$ cat config.mk
export PLATFORM = asap7
export DESIGN_NAME = asip_reg_bank
export DESIGN_NICKNAME = d
export VERILOG_FILES = /design/src/rtl/asip_reg_bank.sv
export SDC_FILE = /design/constraint.sdc
export NUM_CORES = 1
export LEC_CHECK = 0
export BUFFER_PORTS_ARGS = -buffer_cell BUFx2_ASAP7_75t_R
export CAP_MARGIN = 15
export CELL_PAD_IN_SITES_DETAIL_PLACEMENT = 2
export CELL_PAD_IN_SITES_GLOBAL_PLACEMENT = 2
export CORE_MARGIN = 1
export CORE_UTILIZATION = 45
export CORNER = TC
export CTS_CLUSTER_SIZE = 40
export DETAILED_ROUTE_END_ITERATION = 8
export GPL_ROUTABILITY_DRIVEN = 0
export PLACE_DENSITY = 0.94
export REMOVE_ABC_BUFFERS = 1
export SKIP_CTS_REPAIR_TIMING = 1
export SLEW_MARGIN = 20
export SYNTH_ARGS = -nofsm -noshare
export SYNTH_HDL_FRONTEND = slang
export SYNTH_SLANG_ARGS = --single-unit
$ cat constraint.sdc
# times in ps, capacitances in fF
create_clock -name CLK -period 1513 [get_ports CLK]
set_clock_uncertainty 20 [all_clocks]
set_input_delay 378.25 -clock CLK [delete_from_list [all_inputs] [get_ports CLK]]
set_output_delay 378.25 -clock CLK [all_outputs]
set_load 1 [all_outputs]
$ cat src/rtl/asip_reg_bank.sv
// Register bank for the max/min/avg ASIP datapath. It has one write/modify port
// (load/inc/dec/clear) and two registered read ports that forward a same-edge write.
module asip_reg_bank #(
    parameter int DATA_W = 8,
    parameter int DEPTH  = 8,
    localparam int ADDR_W = (DEPTH > 1) ? $clog2(DEPTH) : 1
) (
    input  logic              CLK,
    input  logic              RESET,
    input  logic              Wr_en,
    input  logic [1:0]        Op,
    input  logic [ADDR_W-1:0] Wr_addr,
    input  logic [DATA_W-1:0] Wr_data,
    input  logic              Rd_en_a,
    input  logic [ADDR_W-1:0] Rd_addr_a,
    input  logic              Rd_en_b,
    input  logic [ADDR_W-1:0] Rd_addr_b,
    output logic [DATA_W-1:0] Rd_data_a,
    output logic [DATA_W-1:0] Rd_data_b,
    output logic              Zero_a,
    output logic              Zero_b,
    output logic              Wrap,
    output logic              Addr_err
);

    typedef enum logic [1:0] {
        OP_LOAD = 2'b00,
        OP_INC  = 2'b01,
        OP_DEC  = 2'b10,
        OP_CLR  = 2'b11
    } op_e;

    // One extra bit so DEPTH itself (up to 256) is representable for the range compare.
    localparam logic [ADDR_W:0] DEPTH_L = DEPTH[ADDR_W:0];

    logic [DATA_W-1:0] regs_q [DEPTH];
    logic [DATA_W-1:0] regs_d [DEPTH];
    logic [DATA_W-1:0] rd_data_a_q, rd_data_a_d;
    logic [DATA_W-1:0] rd_data_b_q, rd_data_b_d;
    logic              zero_a_q, zero_a_d;
    logic              zero_b_q, zero_b_d;
    logic              wrap_q, wrap_d;
    logic              addr_err_q, addr_err_d;

    logic              wr_in, rd_in_a, rd_in_b, wr_ok;
    logic [DATA_W-1:0] cur_val, new_val;

    always_comb begin
        wr_in   = ({1'b0, Wr_addr} < DEPTH_L);
        rd_in_a = ({1'b0, Rd_addr_a} < DEPTH_L);
        rd_in_b = ({1'b0, Rd_addr_b} < DEPTH_L);
        wr_ok   = Wr_en & wr_in;

        cur_val = '0;
        if (wr_ok) begin
            cur_val = regs_q[Wr_addr];
        end

        new_val = cur_val;
        wrap_d  = 1'b0;
        case (op_e'(Op))
            OP_LOAD: new_val = Wr_data;
            OP_INC: begin
                new_val = cur_val + DATA_W'(1);
                wrap_d  = wr_ok & (cur_val == '1);
            end
            OP_DEC: begin
                new_val = cur_val - DATA_W'(1);
                wrap_d  = wr_ok & (cur_val == '0);
            end
            OP_CLR:  new_val = '0;
            default: new_val = cur_val;
        endcase

        regs_d = regs_q;
        if (wr_ok) begin
            regs_d[Wr_addr] = new_val;
        end

        // Reads look at the post-edge array image, which gives write-first forwarding.
        rd_data_a_d = rd_data_a_q;
        zero_a_d    = zero_a_q;
        if (Rd_en_a) begin
            rd_data_a_d = rd_in_a ? regs_d[Rd_addr_a] : '0;
            zero_a_d    = (rd_data_a_d == '0);
        end

        rd_data_b_d = rd_data_b_q;
        zero_b_d    = zero_b_q;
        if (Rd_en_b) begin
            rd_data_b_d = rd_in_b ? regs_d[Rd_addr_b] : '0;
            zero_b_d    = (rd_data_b_d == '0);
        end

        addr_err_d = (Wr_en & ~wr_in) | (Rd_en_a & ~rd_in_a) | (Rd_en_b & ~rd_in_b);
    end

    always_ff @(posedge CLK or negedge RESET) begin
        if (!RESET) begin
            for (int unsigned i = 0; i < DEPTH; i++) begin
                regs_q[i] <= '0;
            end
            rd_data_a_q <= '0;
            rd_data_b_q <= '0;
            zero_a_q    <= 1'b1;
            zero_b_q    <= 1'b1;
            wrap_q      <= 1'b0;
            addr_err_q  <= 1'b0;
        end else begin
            regs_q      <= regs_d;
            rd_data_a_q <= rd_data_a_d;
            rd_data_b_q <= rd_data_b_d;
            zero_a_q    <= zero_a_d;
            zero_b_q    <= zero_b_d;
            wrap_q      <= wrap_d;
            addr_err_q  <= addr_err_d;
        end
    end

    assign Rd_data_a = rd_data_a_q;
    assign Rd_data_b = rd_data_b_q;
    assign Zero_a    = zero_a_q;
    assign Zero_b    = zero_b_q;
    assign Wrap      = wrap_q;
    assign Addr_err  = addr_err_q;

endmodule

==> results of run 1 <==
-- cell usage in the layout (no fill, tap or decap), types with 25 or more instances in the layout --
master,n
OR3x1,40
AOI211x1,25
AND2x2,80
BUFx2,43
DFFASRHQNx1,83
NAND2x1,77
INVx1,66
NOR2x1,28
TIEHIx1,83
OR4x1,73
OA211x2,57
AO21x1,88
AND4x1,53
OA21x2,58
-- sequential cells by signal (all words and copies together), names as in the netlist --
signal	flops
Rd_data_a	8
Rd_data_b	8
Wrap	1
Zero_a	1
Zero_b	1
regs_q	64
-- layer usage --
layer / part of all wire / track usage / wire length (um) / vias to the layer above
M6: 0 / 0 / 0 / 0
M3: 0.50 / 0.286 / 1980 / 928
M2: 0.36 / 0.326 / 1430 / 6143
M4: 0.13 / 0.0355 / 509 / 88
M1: - / - / - / 3742
M7: 0 / 0 / 0 / -
M5: 0.019 / 0.0253 / 78 / 0
-- layout make-up --
| type | count | area (um2) |
|---|---|---|
| Clock inverter | 2 | 0.160 |
| Inverter | 68 | 3.00 |
| Timing Repair Buffer | 48 | 3.65 |
| Fill cell | 1823 | 144 |
| Tap cell | 122 | 3.56 |
| Sequential cell | 83 | 31.5 |
| Clock buffer | 14 | 1.78 |
| Multi-Input combinational cell | 755 | 81.0 |
| Tie cell | 84 | 3.67 |
-- power groups by stage --
stage | Sequential, mW | Clock [mW] | Combinational (mW)
2_1_floorplan | 0.0880 | 0 | 0.0949
3_3_place_gp | 0.0897 | 0 | 0.116
3_5_place_dp | 0.0902 | 0 | 0.119
4_1_cts | 0.0887 | 0.0463 | 0.119
5_1_grt | 0.0896 | 0.0478 | 0.125
6_report | 0.0889 | 0.0463 | 0.121
-- synthesized netlist by cell type (28+ instances only) --
cell         count  area share
OA211x2         57       0.054
AND4x1          53       0.044
NOR2x1          28       0.020
AND2x2          80       0.057
INVx1           66       0.023
DFFASRHQNx1     83        0.26
OR4x1           73       0.060
BUFx2           82       0.048
AO21x1          88       0.062
OA21x2          58       0.048
OR3x1           40       0.028
NAND2x1         77       0.055
-- cells by family (layout without fill, tap and decap cells) --
group / after synthesis / in the layout / share of synthesized area
AOI/OAI and AO/OA: 345 / 345 / 0.342
xor gates and xnor gates: 1 / 1 / 0.00130
adders and majority gates: 1 / 1 / 0.00165
buffers and inverters: 166 / 132 / 0.0877
DFF: 83 / 83 / 0.255
other: 2 / 84 / 0.000709
and+or+nand+nor: 408 / 408 / 0.311
-- metrics by stage --
step / hold WS, ps / cells
finish: 37.7 / 1176
CTS: 37.6 / 1176
global route: 40.2 / 1176
floorplan: 34.7 / 990
detailed placement: 38.5 / 1160
global placement: 38.7 / 1160
-- worst paths after layout --
path	to	start
max	Zero_a$_DFFE_PN1P_	Op[0]
min	Zero_a$_DFFE_PN1P_	Zero_a$_DFFE_PN1P_
max reg2reg	Zero_a$_DFFE_PN1P_	regs_q[32]$_DFF_PN0_
min reg2reg	Zero_a$_DFFE_PN1P_	Zero_a$_DFFE_PN1P_
max in group asynchronous	Zero_b$_DFFE_PN1P_	RESET
min in group asynchronous	regs_q[43]$_DFF_PN0_	RESET
==> results.tsv, run 1 <==
stage	metric	value	unit
worst_setup_path	crit_top_cell	INVx1	
placement	dpl.hpwl	2810	um
timing	hold_viol	0	
timing	worst_slack	398	ps
timing	setup_viol	0	
timing	fmax	0.897	GHz
routing	wl_per_cell	3.40	um
power_and_ir_drop	pwr-share-clk	0.181	
power_and_ir_drop	combPwrFrac	0.472	
final_layout	drive_above_1_share	0.311	
floorplan	rows	61	
routing	drc	0	
routing	ant_nets	0	
clock_tree	cts_buffer_depth	2	
worst_setup_path	crit_fanout	33	
final_layout	syn2layout_area_growth	3.98	%
final_layout	nets	1074	
worst_setup_path	worstPathBufferInverterCount	4	
floorplan	ios	44	
global_route	grtUsageTotal	0.138	
final_layout	antennaDiodeCount	0	
routing	drt_iter0_markers	435	
placement	dpl_cell_area	126	um2
power_and_ir_drop	p_per_area	2000	mW/mm2
routing	num_vias	10900	
synth	yosys_warnings	1	
routing	drt-total-wl	4000	um
synth	netlist_instances	1006	
status	status	finished, final reports clean	
worst_setup_path	cp.depth	16	
worst_setup_path	crit_required	1539	ps
floorplan	die_w	18.6	um
synth	synth-seq-cells	83	
timing	timing.final.crit_share	0.737	
worst_setup_path	worstPathArrival	1141	ps
power_and_ir_drop	p_sw	103	uW
floorplan	initial_core_util	0.453	
clock_tree	clock_sinks	83	
timing	finalSetupTns	0	ps
hold_path	hp-class	flop to flop	
timing	tightest_slew	243	ps
power_and_ir_drop	irDropWorstVdd	0.000767	V
placement	post-place-ws	331	ps
worst_setup_path	cp-start-kind	input pin	
timing	min_period	1115	ps
timing	slew_viol_final	0	
clock_tree	cts_buffers	9	
timing	rsz0062_at_grt	no	
power_and_ir_drop	p_leak	88.2	nW
synth	synthFlopType	DFFASRHQNx1	
flow_run	drv_cap	0	
synth	ys_seq_area_frac	0.255	
worst_setup_path	r2r_setup_slack	832	ps
placement	port_buffers	42	
hold_path	whs_path_depth	1	
worst_setup_path	critPathMaxStageDelay	108	ps
floorplan	fp.dieArea	344	um2
synth	synth_cell_types	45	
final_layout	final_area	128	um2
worst_setup_path	crit_chain	BUFx2 -> INVx1 -> NAND2x1 -> INVx1 -> FAx1 -> INVx1 -> NAND2x1 -> AO21x1 -> OR2x2 -> AO32x1 -> AND4x1 -> AOI211x1 -> OR4x1 -> OR5x1 -> OR5x1 -> OAI22x1	
final_layout	final_util	0.471	
power_and_ir_drop	switching_share	0.401	
global_route	grt_pass1_vias	9805	
power_and_ir_drop	finalPower	256	uW
synth	synthArstFlopShare	1.00	
power_and_ir_drop	p_seq_frac	0.347	
clock_tree	cts_max_level	3	
worst_setup_path	critical_path_class	input pin to flop	
clock_tree	insertion_delay	67	ps
clock_tree	cts-root-buf	BUFx4	
worst_setup_path	critPathTopFamily	simple AND/OR/NAND/NOR gates	
worst_setup_path	slowest_stage	INVx1	
synth	netlist_area	123	um2
global_route	grt.overflow.total	0	
global_route	grt_max_degree	84	
routing	dr.pass1.iters	6	
floorplan	die_height	18.6	um
worst_setup_path	cp-end-kind	flop	
power_and_ir_drop	intPower	153	uW
routing	routed_via_density	9.27	
clock_tree	clkTransAtPathRegs	25	ps
timing	slew_headroom	0.242	
floorplan	core	272	um2
global_route	grt_pass1_wl	5890	um
worst_setup_path	worst-r2r-cell-count	15	
clock_tree	cts_tree	done	
synth	synth.avg_cell_area	0.123	um2
Power figures use the tool's default switching activity.
==> run 2: changes to the inputs <==
- CORE_UTILIZATION: 45 -> 42
- PLACE_DENSITY: 0.94 -> 0.89
- clock period: 1513 -> 1095 ps (I/O delays scaled with it)
==> run 2 against run 1 <==
Effect of this change: final area about the same; worst setup slack worse by 170 ps; die area up 6.4%; flip-flop and latch count unchanged; register-to-register slack worse by 370 ps; count of clock-buffer cells in the layout unchanged; largest cell class unchanged.
==> results.tsv, run 2 (same netlist as run 1, synthesis figures left out) <==
stage	metric	value	unit	change
timing	min_period	869	ps	
global_route	globalRoute.busiestLayer	M2		unchanged
worst_setup_path	crit_required	1123	ps	was 1539 ps
floorplan	ios	44		unchanged
global_route	m2_usage	0.329		was 0.326
routing	wl_per_cell	3.45	um	was 3.40 um
clock_tree	cts_buffers	9		unchanged
worst_setup_path	critical_path_class	input pin to flop		unchanged
global_route	grt.overflow.total	0		unchanged
global_route	grt_max_degree	53		was 84
final_layout	antennaDiodeCount	0		unchanged
worst_setup_path	worstPathArrival	897	ps	was 1141 ps
power_and_ir_drop	p_leak	88.0	nW	was 88.2 nW
global_route	grtUsageTotal	0.132		was 0.138
floorplan	core	290	um2	was 272 um2
power_and_ir_drop	finalPower	349	uW	was 256 uW
global_route	grt_pass1_wl	5940	um	was 5890 um
routing	drt_iter0_markers	447		was 435
clock_tree	clock_sinks	83		unchanged
global_route	grt_pass1_vias	9682		was 9805
worst_setup_path	timing.rr.start	regs_q[48]$_DFF_PN0_		was regs_q[32]$_DFF_PN0_
worst_setup_path	critPathCapture	Zero_a$_DFFE_PN1P_		unchanged
power_and_ir_drop	irDropWorstVdd	0.000705	V	was 0.000767 V
clock_tree	cts-root-buf	BUFx4		unchanged
worst_setup_path	r2r_setup_slack	463	ps	was 832 ps
timing	slew_viol_final	0		unchanged
timing	finalSetupTns	0	ps	unchanged
worst_setup_path	crit_start	Wr_addr[0]		was Op[0]
routing	drt-total-wl	4070	um	was 4000 um
worst_setup_path	cp-end-kind	flop		unchanged
timing	hold_viol	0		unchanged
worst_setup_path	cp-start-kind	input pin		unchanged
final_layout	drive_above_1_share	0.312		was 0.311
worst_setup_path	crit_fanout	26		was 33
global_route	m4_usage	0.0257		was 0.0355
timing	rsz0062_at_grt	no		unchanged
final_layout	largest_register	regs_q		unchanged
floorplan	initial_core_util	0.425		was 0.453
hold_path	hp-class	flop to flop		unchanged
clock_tree	cts_max_level	3		unchanged
timing	timing.final.crit_share	0.794		
floorplan	die_height	19.1	um	was 18.6 um
floorplan	die_w	19.1	um	was 18.6 um
placement	port_buffers	42		unchanged
worst_setup_path	reg2reg_to	Zero_a$_DFFE_PN1P_		unchanged
status	status	finished, final reports clean		unchanged
power_and_ir_drop	intPower	207	uW	was 153 uW
final_layout	syn2layout_area_growth	4.02	%	was 3.98%
routing	ant_nets	0		unchanged
power_and_ir_drop	switching_share	0.408		was 0.401
power_and_ir_drop	p_per_area	2720	mW/mm2	was 2000 mW/mm2
timing	tightest_slew	223	ps	was 243 ps
final_layout	mostFrequentLayoutCells	AO21x1, DFFASRHQNx1, TIEHIx1		unchanged
final_layout	largest_reg_flops	64		unchanged
placement	dpl.hpwl	2880	um	was 2810 um
floorplan	rows	63		was 61
clock_tree	cts_buffer_depth	2		unchanged
floorplan	fp.dieArea	366	um2	was 344 um2
global_route	m3_usage	0.269		was 0.286
clock_tree	clkTransAtPathRegs	26	ps	was 25 ps
timing	slew_headroom	0.304		was 0.242
clock_tree	cts_tree	done		unchanged
power_and_ir_drop	p_seq_frac	0.358		was 0.347
final_layout	final_common_cell	AO21x1		unchanged
timing	fmax	1.15	GHz	
power_and_ir_drop	p_sw	142	uW	was 103 uW
flow_run	drv_cap	0		unchanged
routing	dr.pass1.iters	4		was 6
clock_tree	insertion_delay	69	ps	was 67 ps
power_and_ir_drop	combPwrFrac	0.475		was 0.472
routing	drc	0		unchanged
final_layout	nets	1076		was 1074
timing	setup_viol	0		unchanged
worst_setup_path	worst-r2r-cell-count	16		was 15
routing	routed_via_density	9.31		was 9.27
routing	num_vias	11000		was 10.9k
power_and_ir_drop	pwr-share-clk	0.167		was 0.181
-- run 2: cell count changes in the layout (fill, tap and decap cells not counted) --
cell / delta
BUFx8: -1
BUFx10: -1
BUFx3: +2
BUFx6f: +1
BUFx2: +1
INVx4: -1
-- run 2: layout make-up --
class	instances	area, um2
inverters	68	3.00
fillers	1926	162
repair buffers	50	3.89
clock buffers	14	1.55
clock inverters	1	0.0729
well taps	126	3.67
multi-input cells	755	81.0
flip-flops and latches	83	31.5
tie cells	84	3.67
-- run 2: worst max-delay path: stages --
cell and delay, ps:
BUFx2 42, INVx2 56, AO21x1 40, OAI22x1 25
OA21x2 41, FAx1 27, INVx1 24, BUFx3 45
AO31x2 42, AND3x1 31, AO221x1 53, AO21x1 36
AO21x1 27, OAI22x1 12, AO221x1 42, OR5x1 47
OAI22x1 17
-- run 2: worst min path at each step --
stage,cells past startpoint,startpoint,endpoint,slack (ps)
6_report,1,Zero_a$_DFFE_PN1P_,Zero_a$_DFFE_PN1P_,42
5_1_grt,1,Zero_a$_DFFE_PN1P_,Zero_a$_DFFE_PN1P_,44
4_1_cts,1,Zero_a$_DFFE_PN1P_,Zero_a$_DFFE_PN1P_,42
3_5_place_dp,1,Zero_a$_DFFE_PN1P_,Zero_a$_DFFE_PN1P_,43
3_3_place_gp,1,regs_q[19]$_DFF_PN0_,regs_q[19]$_DFF_PN0_,42
2_1_floorplan,1,Zero_a$_DFFE_PN1P_,Zero_a$_DFFE_PN1P_,35
-- run 2: power by group through the flow --
stage	Sequential [mW]	Combinational, mW	Clock, mW
finish	0.125	0.166	0.0582
global route	0.126	0.172	0.0609
CTS	0.124	0.164	0.0578
detailed placement	0.126	0.163	0
global placement	0.126	0.160	0
floorplan	0.122	0.131	0
-- run 2: routing by layer --
metal	routed length, um	vias up
M1	-	3745
M2	1540	6267
M3	1990	930
M4	491	48
M5	46	2
M6	2	0
M7	0	-
-- run 2: per-stage QoR --
step / util / area (um2) / hold WS (ps) / setup WS (ps) / cells
CTS: 0.442 / 128 / 42.3 / 240 / 1181
global route: 0.442 / 128 / 44.3 / 213 / 1181
floorplan: - / 119 / 34.7 / 208 / 990
finish: 0.442 / 128 / 41.9 / 226 / 1181
detailed placement: 0.437 / 127 / 43.2 / 163 / 1166
global placement: 0.436 / 126 / 41.9 / 178 / 1164
==> run 3: changes to the inputs <==
- ABC_AREA: default -> 1
- CORE_UTILIZATION: 42 -> 41
- PLACE_DENSITY: 0.89 -> 0.88
- clock period: 1095 -> 860 ps (I/O delays scaled with it)
==> run 3 against run 2 <==
Effect of this change: sequential power rose by 19%; final area down 11%; flip-flop and latch count did not move; synthesized cell count fell by 13%; worst setup slack got worse by 83 ps; critical endpoint is now Zero_b$_DFFE_PN1P_; highest routed layer is now M5.
==> results.tsv, run 3 <==
stage	metric	value	unit	change
timing	hold_viol	0		unchanged
synth	yosys_warnings	1		unchanged
timing	timing.final.crit_share	0.833		
worst_setup_path	critical_path_class	input pin to flop		unchanged
power_and_ir_drop	p_leak	70.3	nW	was 88.0 nW
worst_setup_path	worstPathArrival	745	ps	was 897 ps
floorplan	die_w	18.0	um	was 19.1 um
synth	synthTopCellsByArea	DFFASRHQNx1, AOI21x1, NAND2x1		was DFFASRHQNx1, AO21x1, OR4x1
synth	yosysTopAreaCellShare	0.299		was 0.255
routing	routed_via_density	7.18		was 9.31
timing	rsz0062_at_grt	no		unchanged
synth	netlist_instances	877		was 1006
routing	wl_m3	1410	um	was 1990 um
worst_setup_path	crit_required	888	ps	was 1123 ps
routing	dr.pass1.iters	3		was 4
clock_tree	insertion_delay	68	ps	was 69 ps
worst_setup_path	cp-end-kind	flop		unchanged
global_route	grt.overflow.total	0		unchanged
placement	post-place-ws	74.4	ps	was 163 ps
routing	route.m4.wl	202	um	was 491 um
power_and_ir_drop	p_per_area	3630	mW/mm2	was 2720 mW/mm2
worst_setup_path	crit_fanout	9		was 26
synth	synth-seq-cells	83		unchanged
clock_tree	clkTransAtPathRegs	28	ps	was 26 ps
synth	synth.avg_cell_area	0.120	um2	was 0.123 um2
timing	slew_headroom	0.282		was 0.304
routing	wl_per_cell	2.57	um	was 3.45 um
floorplan	rows	59		was 63
floorplan	die_height	18.0	um	was 19.1 um
timing	min_period	717	ps	
hold_path	hp-class	flop to flop		unchanged
synth	yosys.area.top_type	DFFASRHQNx1		unchanged
timing	fmax	1.40	GHz	
global_route	grt_pass1_vias	7396		was 9682
final_layout	syn2layout_area_growth	8.11	%	was 4.02%
final_layout	final_common_cell	NAND2x1		was AO21x1
final_layout	antennaDiodeCount	0		unchanged
synth	synthTopCellsByCount	NAND2x1, AOI21x1, NOR2x1		was AO21x1, DFFASRHQNx1, BUFx2
timing	slew_viol_final	0		unchanged
floorplan	fp.dieArea	325	um2	was 366 um2
routing	wl_m2	1170	um	was 1540 um
clock_tree	cts-root-buf	BUFx4		unchanged
global_route	grtUsageTotal	0.106		was 0.132
clock_tree	cts_buffers	9		unchanged
clock_tree	cts_tree	done		unchanged
clock_tree	clock_sinks	83		unchanged
routing	num_vias	7853		was 11.0k
synth	ys_seq_area_frac	0.299		was 0.255
synth	synth_cell_types	37		was 45
routing	drc	0		unchanged
power_and_ir_drop	irDropWorstVdd	0.000981	V	was 0.000705 V
final_layout	drive_above_1_share	0.159		was 0.312
floorplan	initial_core_util	0.414		was 0.425
final_layout	largest_register	regs_q		unchanged
final_layout	nets	995		was 1076
synth	synthFlopType	DFFASRHQNx1		unchanged
global_route	grt_max_degree	47		was 53
floorplan	ios	44		unchanged
clock_tree	cts_max_level	3		unchanged
placement	port_buffers	42		unchanged
timing	worst_slack	143	ps	was 226 ps
timing	finalSetupTns	0	ps	unchanged
global_route	grt_pass1_wl	4290	um	was 5940 um
final_layout	largest_reg_flops	64		unchanged
final_layout	mostFrequentLayoutCells	NAND2x1, AOI21x1, NOR2x1		was AO21x1, DFFASRHQNx1, TIEHIx1
timing	setup_viol	0		unchanged
synth	yosysMostFrequentCell	NAND2x1		was AO21x1
synth	synthArstFlopShare	1.00		unchanged
timing	tightest_slew	230	ps	was 223 ps
flow_run	drv_cap	0		unchanged
clock_tree	cts_buffer_depth	2		unchanged
floorplan	core	255	um2	was 290 um2
worst_setup_path	cp-start-kind	input pin		unchanged
routing	drt-total-wl	2810	um	was 4070 um
synth	netlist_area	105	um2	was 123 um2
status	status	finished, final reports clean		unchanged
routing	drt_iter0_markers	106		was 447
placement	dpl.hpwl	2170	um	was 2880 um
routing	ant_nets	0		unchanged
[run 3: cell count changes in the layout (fill, tap and decap cells not counted), sizes merged, moves of 25 or more]
cell	delta
AO21	-52
OA21	-44
AOI21	+102
AND4	-51
AND2	-34
OA211	-54
AOI211	-25
NAND2	+53
NOR2	+93
OAI21	+80
INV	+49
OR4	-73
OR3	-30
[run 3: routing by layer]
layer  track usage  vias up  part of all wire
M4          0.0148       30             0.072
M3           0.219      347              0.50
M2           0.265     4579              0.41
M1               -     2897                 -
M6               0        0                 0
M5          0.0166        0             0.011
M7               0        -                 0
[run 3: final timing paths]
| kind | start | end | slack, ps | cells past startpoint |
|---|---|---|---|---|
| worst max-delay path | Wr_addr[2] | Zero_b$_DFFE_PN1P_ | 143 | 22 |
| worst min-delay path | Rd_data_b[2]$_DFFE_PN0P_ | Rd_data_b[2]$_DFFE_PN0P_ | 36 | 1 |
| worst max register to register | regs_q[56]$_DFF_PN0_ | Zero_b$_DFFE_PN1P_ | 296 | 21 |
| worst min register to register | Rd_data_b[2]$_DFFE_PN0P_ | Rd_data_b[2]$_DFFE_PN0P_ | 36 | 1 |
| max in group asynchronous | RESET | regs_q[9]$_DFF_PN0_ | 507 | 2 |
| min in group asynchronous | RESET | Rd_data_b[5]$_DFFE_PN0P_ | 168 | 1 |
[run 3: logic make-up (layout without fill, tap and decap cells)]
group	Yosys count	count (layout)	share of synthesized area
xor gates and xnor gates	9	9	0.0137
AOI/OAI and AO/OA	281	281	0.304
adders and majority gates	1	1	0.00194
buffers and inverters	168	184	0.0930
and+or+nand+nor	333	333	0.288
DFF	83	83	0.299
other	2	84	0.000831
[run 3: critical path, cell delays in order]
cell	delay, ps
BUFx2	31
NOR2x2	36
INVx1	28
OR3x1	39
NAND2x1	19
OAI21x1	19
INVx1	22
FAx1	51
OA21x2	47
NOR2x1	16
AO21x1	35
NAND2x1	17
AOI221x1	31
NOR2x1	17
NAND2x1	15
AOI21x1	17
OAI21x1	15
AOI21x1	15
NAND2x1	12
NOR2x1	13
NAND2x1	12
OAI21x1	12
[run 3: stage by stage]
stage / power [mW] / std cells / util / cell area (um2) / hold WS, ps
2_1_floorplan: 0.302 / 905 / - / 104 / 34.8
3_3_place_gp: 0.340 / 1077 / 0.439 / 112 / 36.7
3_5_place_dp: 0.343 / 1077 / 0.439 / 112 / 37.7
4_1_cts: 0.413 / 1093 / 0.447 / 114 / 36.6
5_1_grt: 0.428 / 1093 / 0.447 / 114 / 37.7
6_report: 0.413 / 1093 / 0.447 / 114 / 36.4
[run 3: area by class of cell]
type | instances | area [um2]
tie cells | 84 | 3.67
clock inverters | 6 | 1.01
inverters | 114 | 5.15
fillers | 1758 | 141
well taps | 118 | 3.44
repair buffers | 54 | 4.17
flip-flops and latches | 83 | 31.5
multi-input cells | 624 | 64.0
clock buffers | 10 | 0.991
[run 3: where the power goes]
| part | total (mW) | switching (mW) | internal, mW |
|---|---|---|---|
| registers | 0.149 | 0.0189 | 0.130 |
| clock network | 0.0713 | 0.0471 | 0.0242 |
| logic | 0.193 | 0.125 | 0.0678 |
| total | 0.413 | 0.191 | 0.222 |
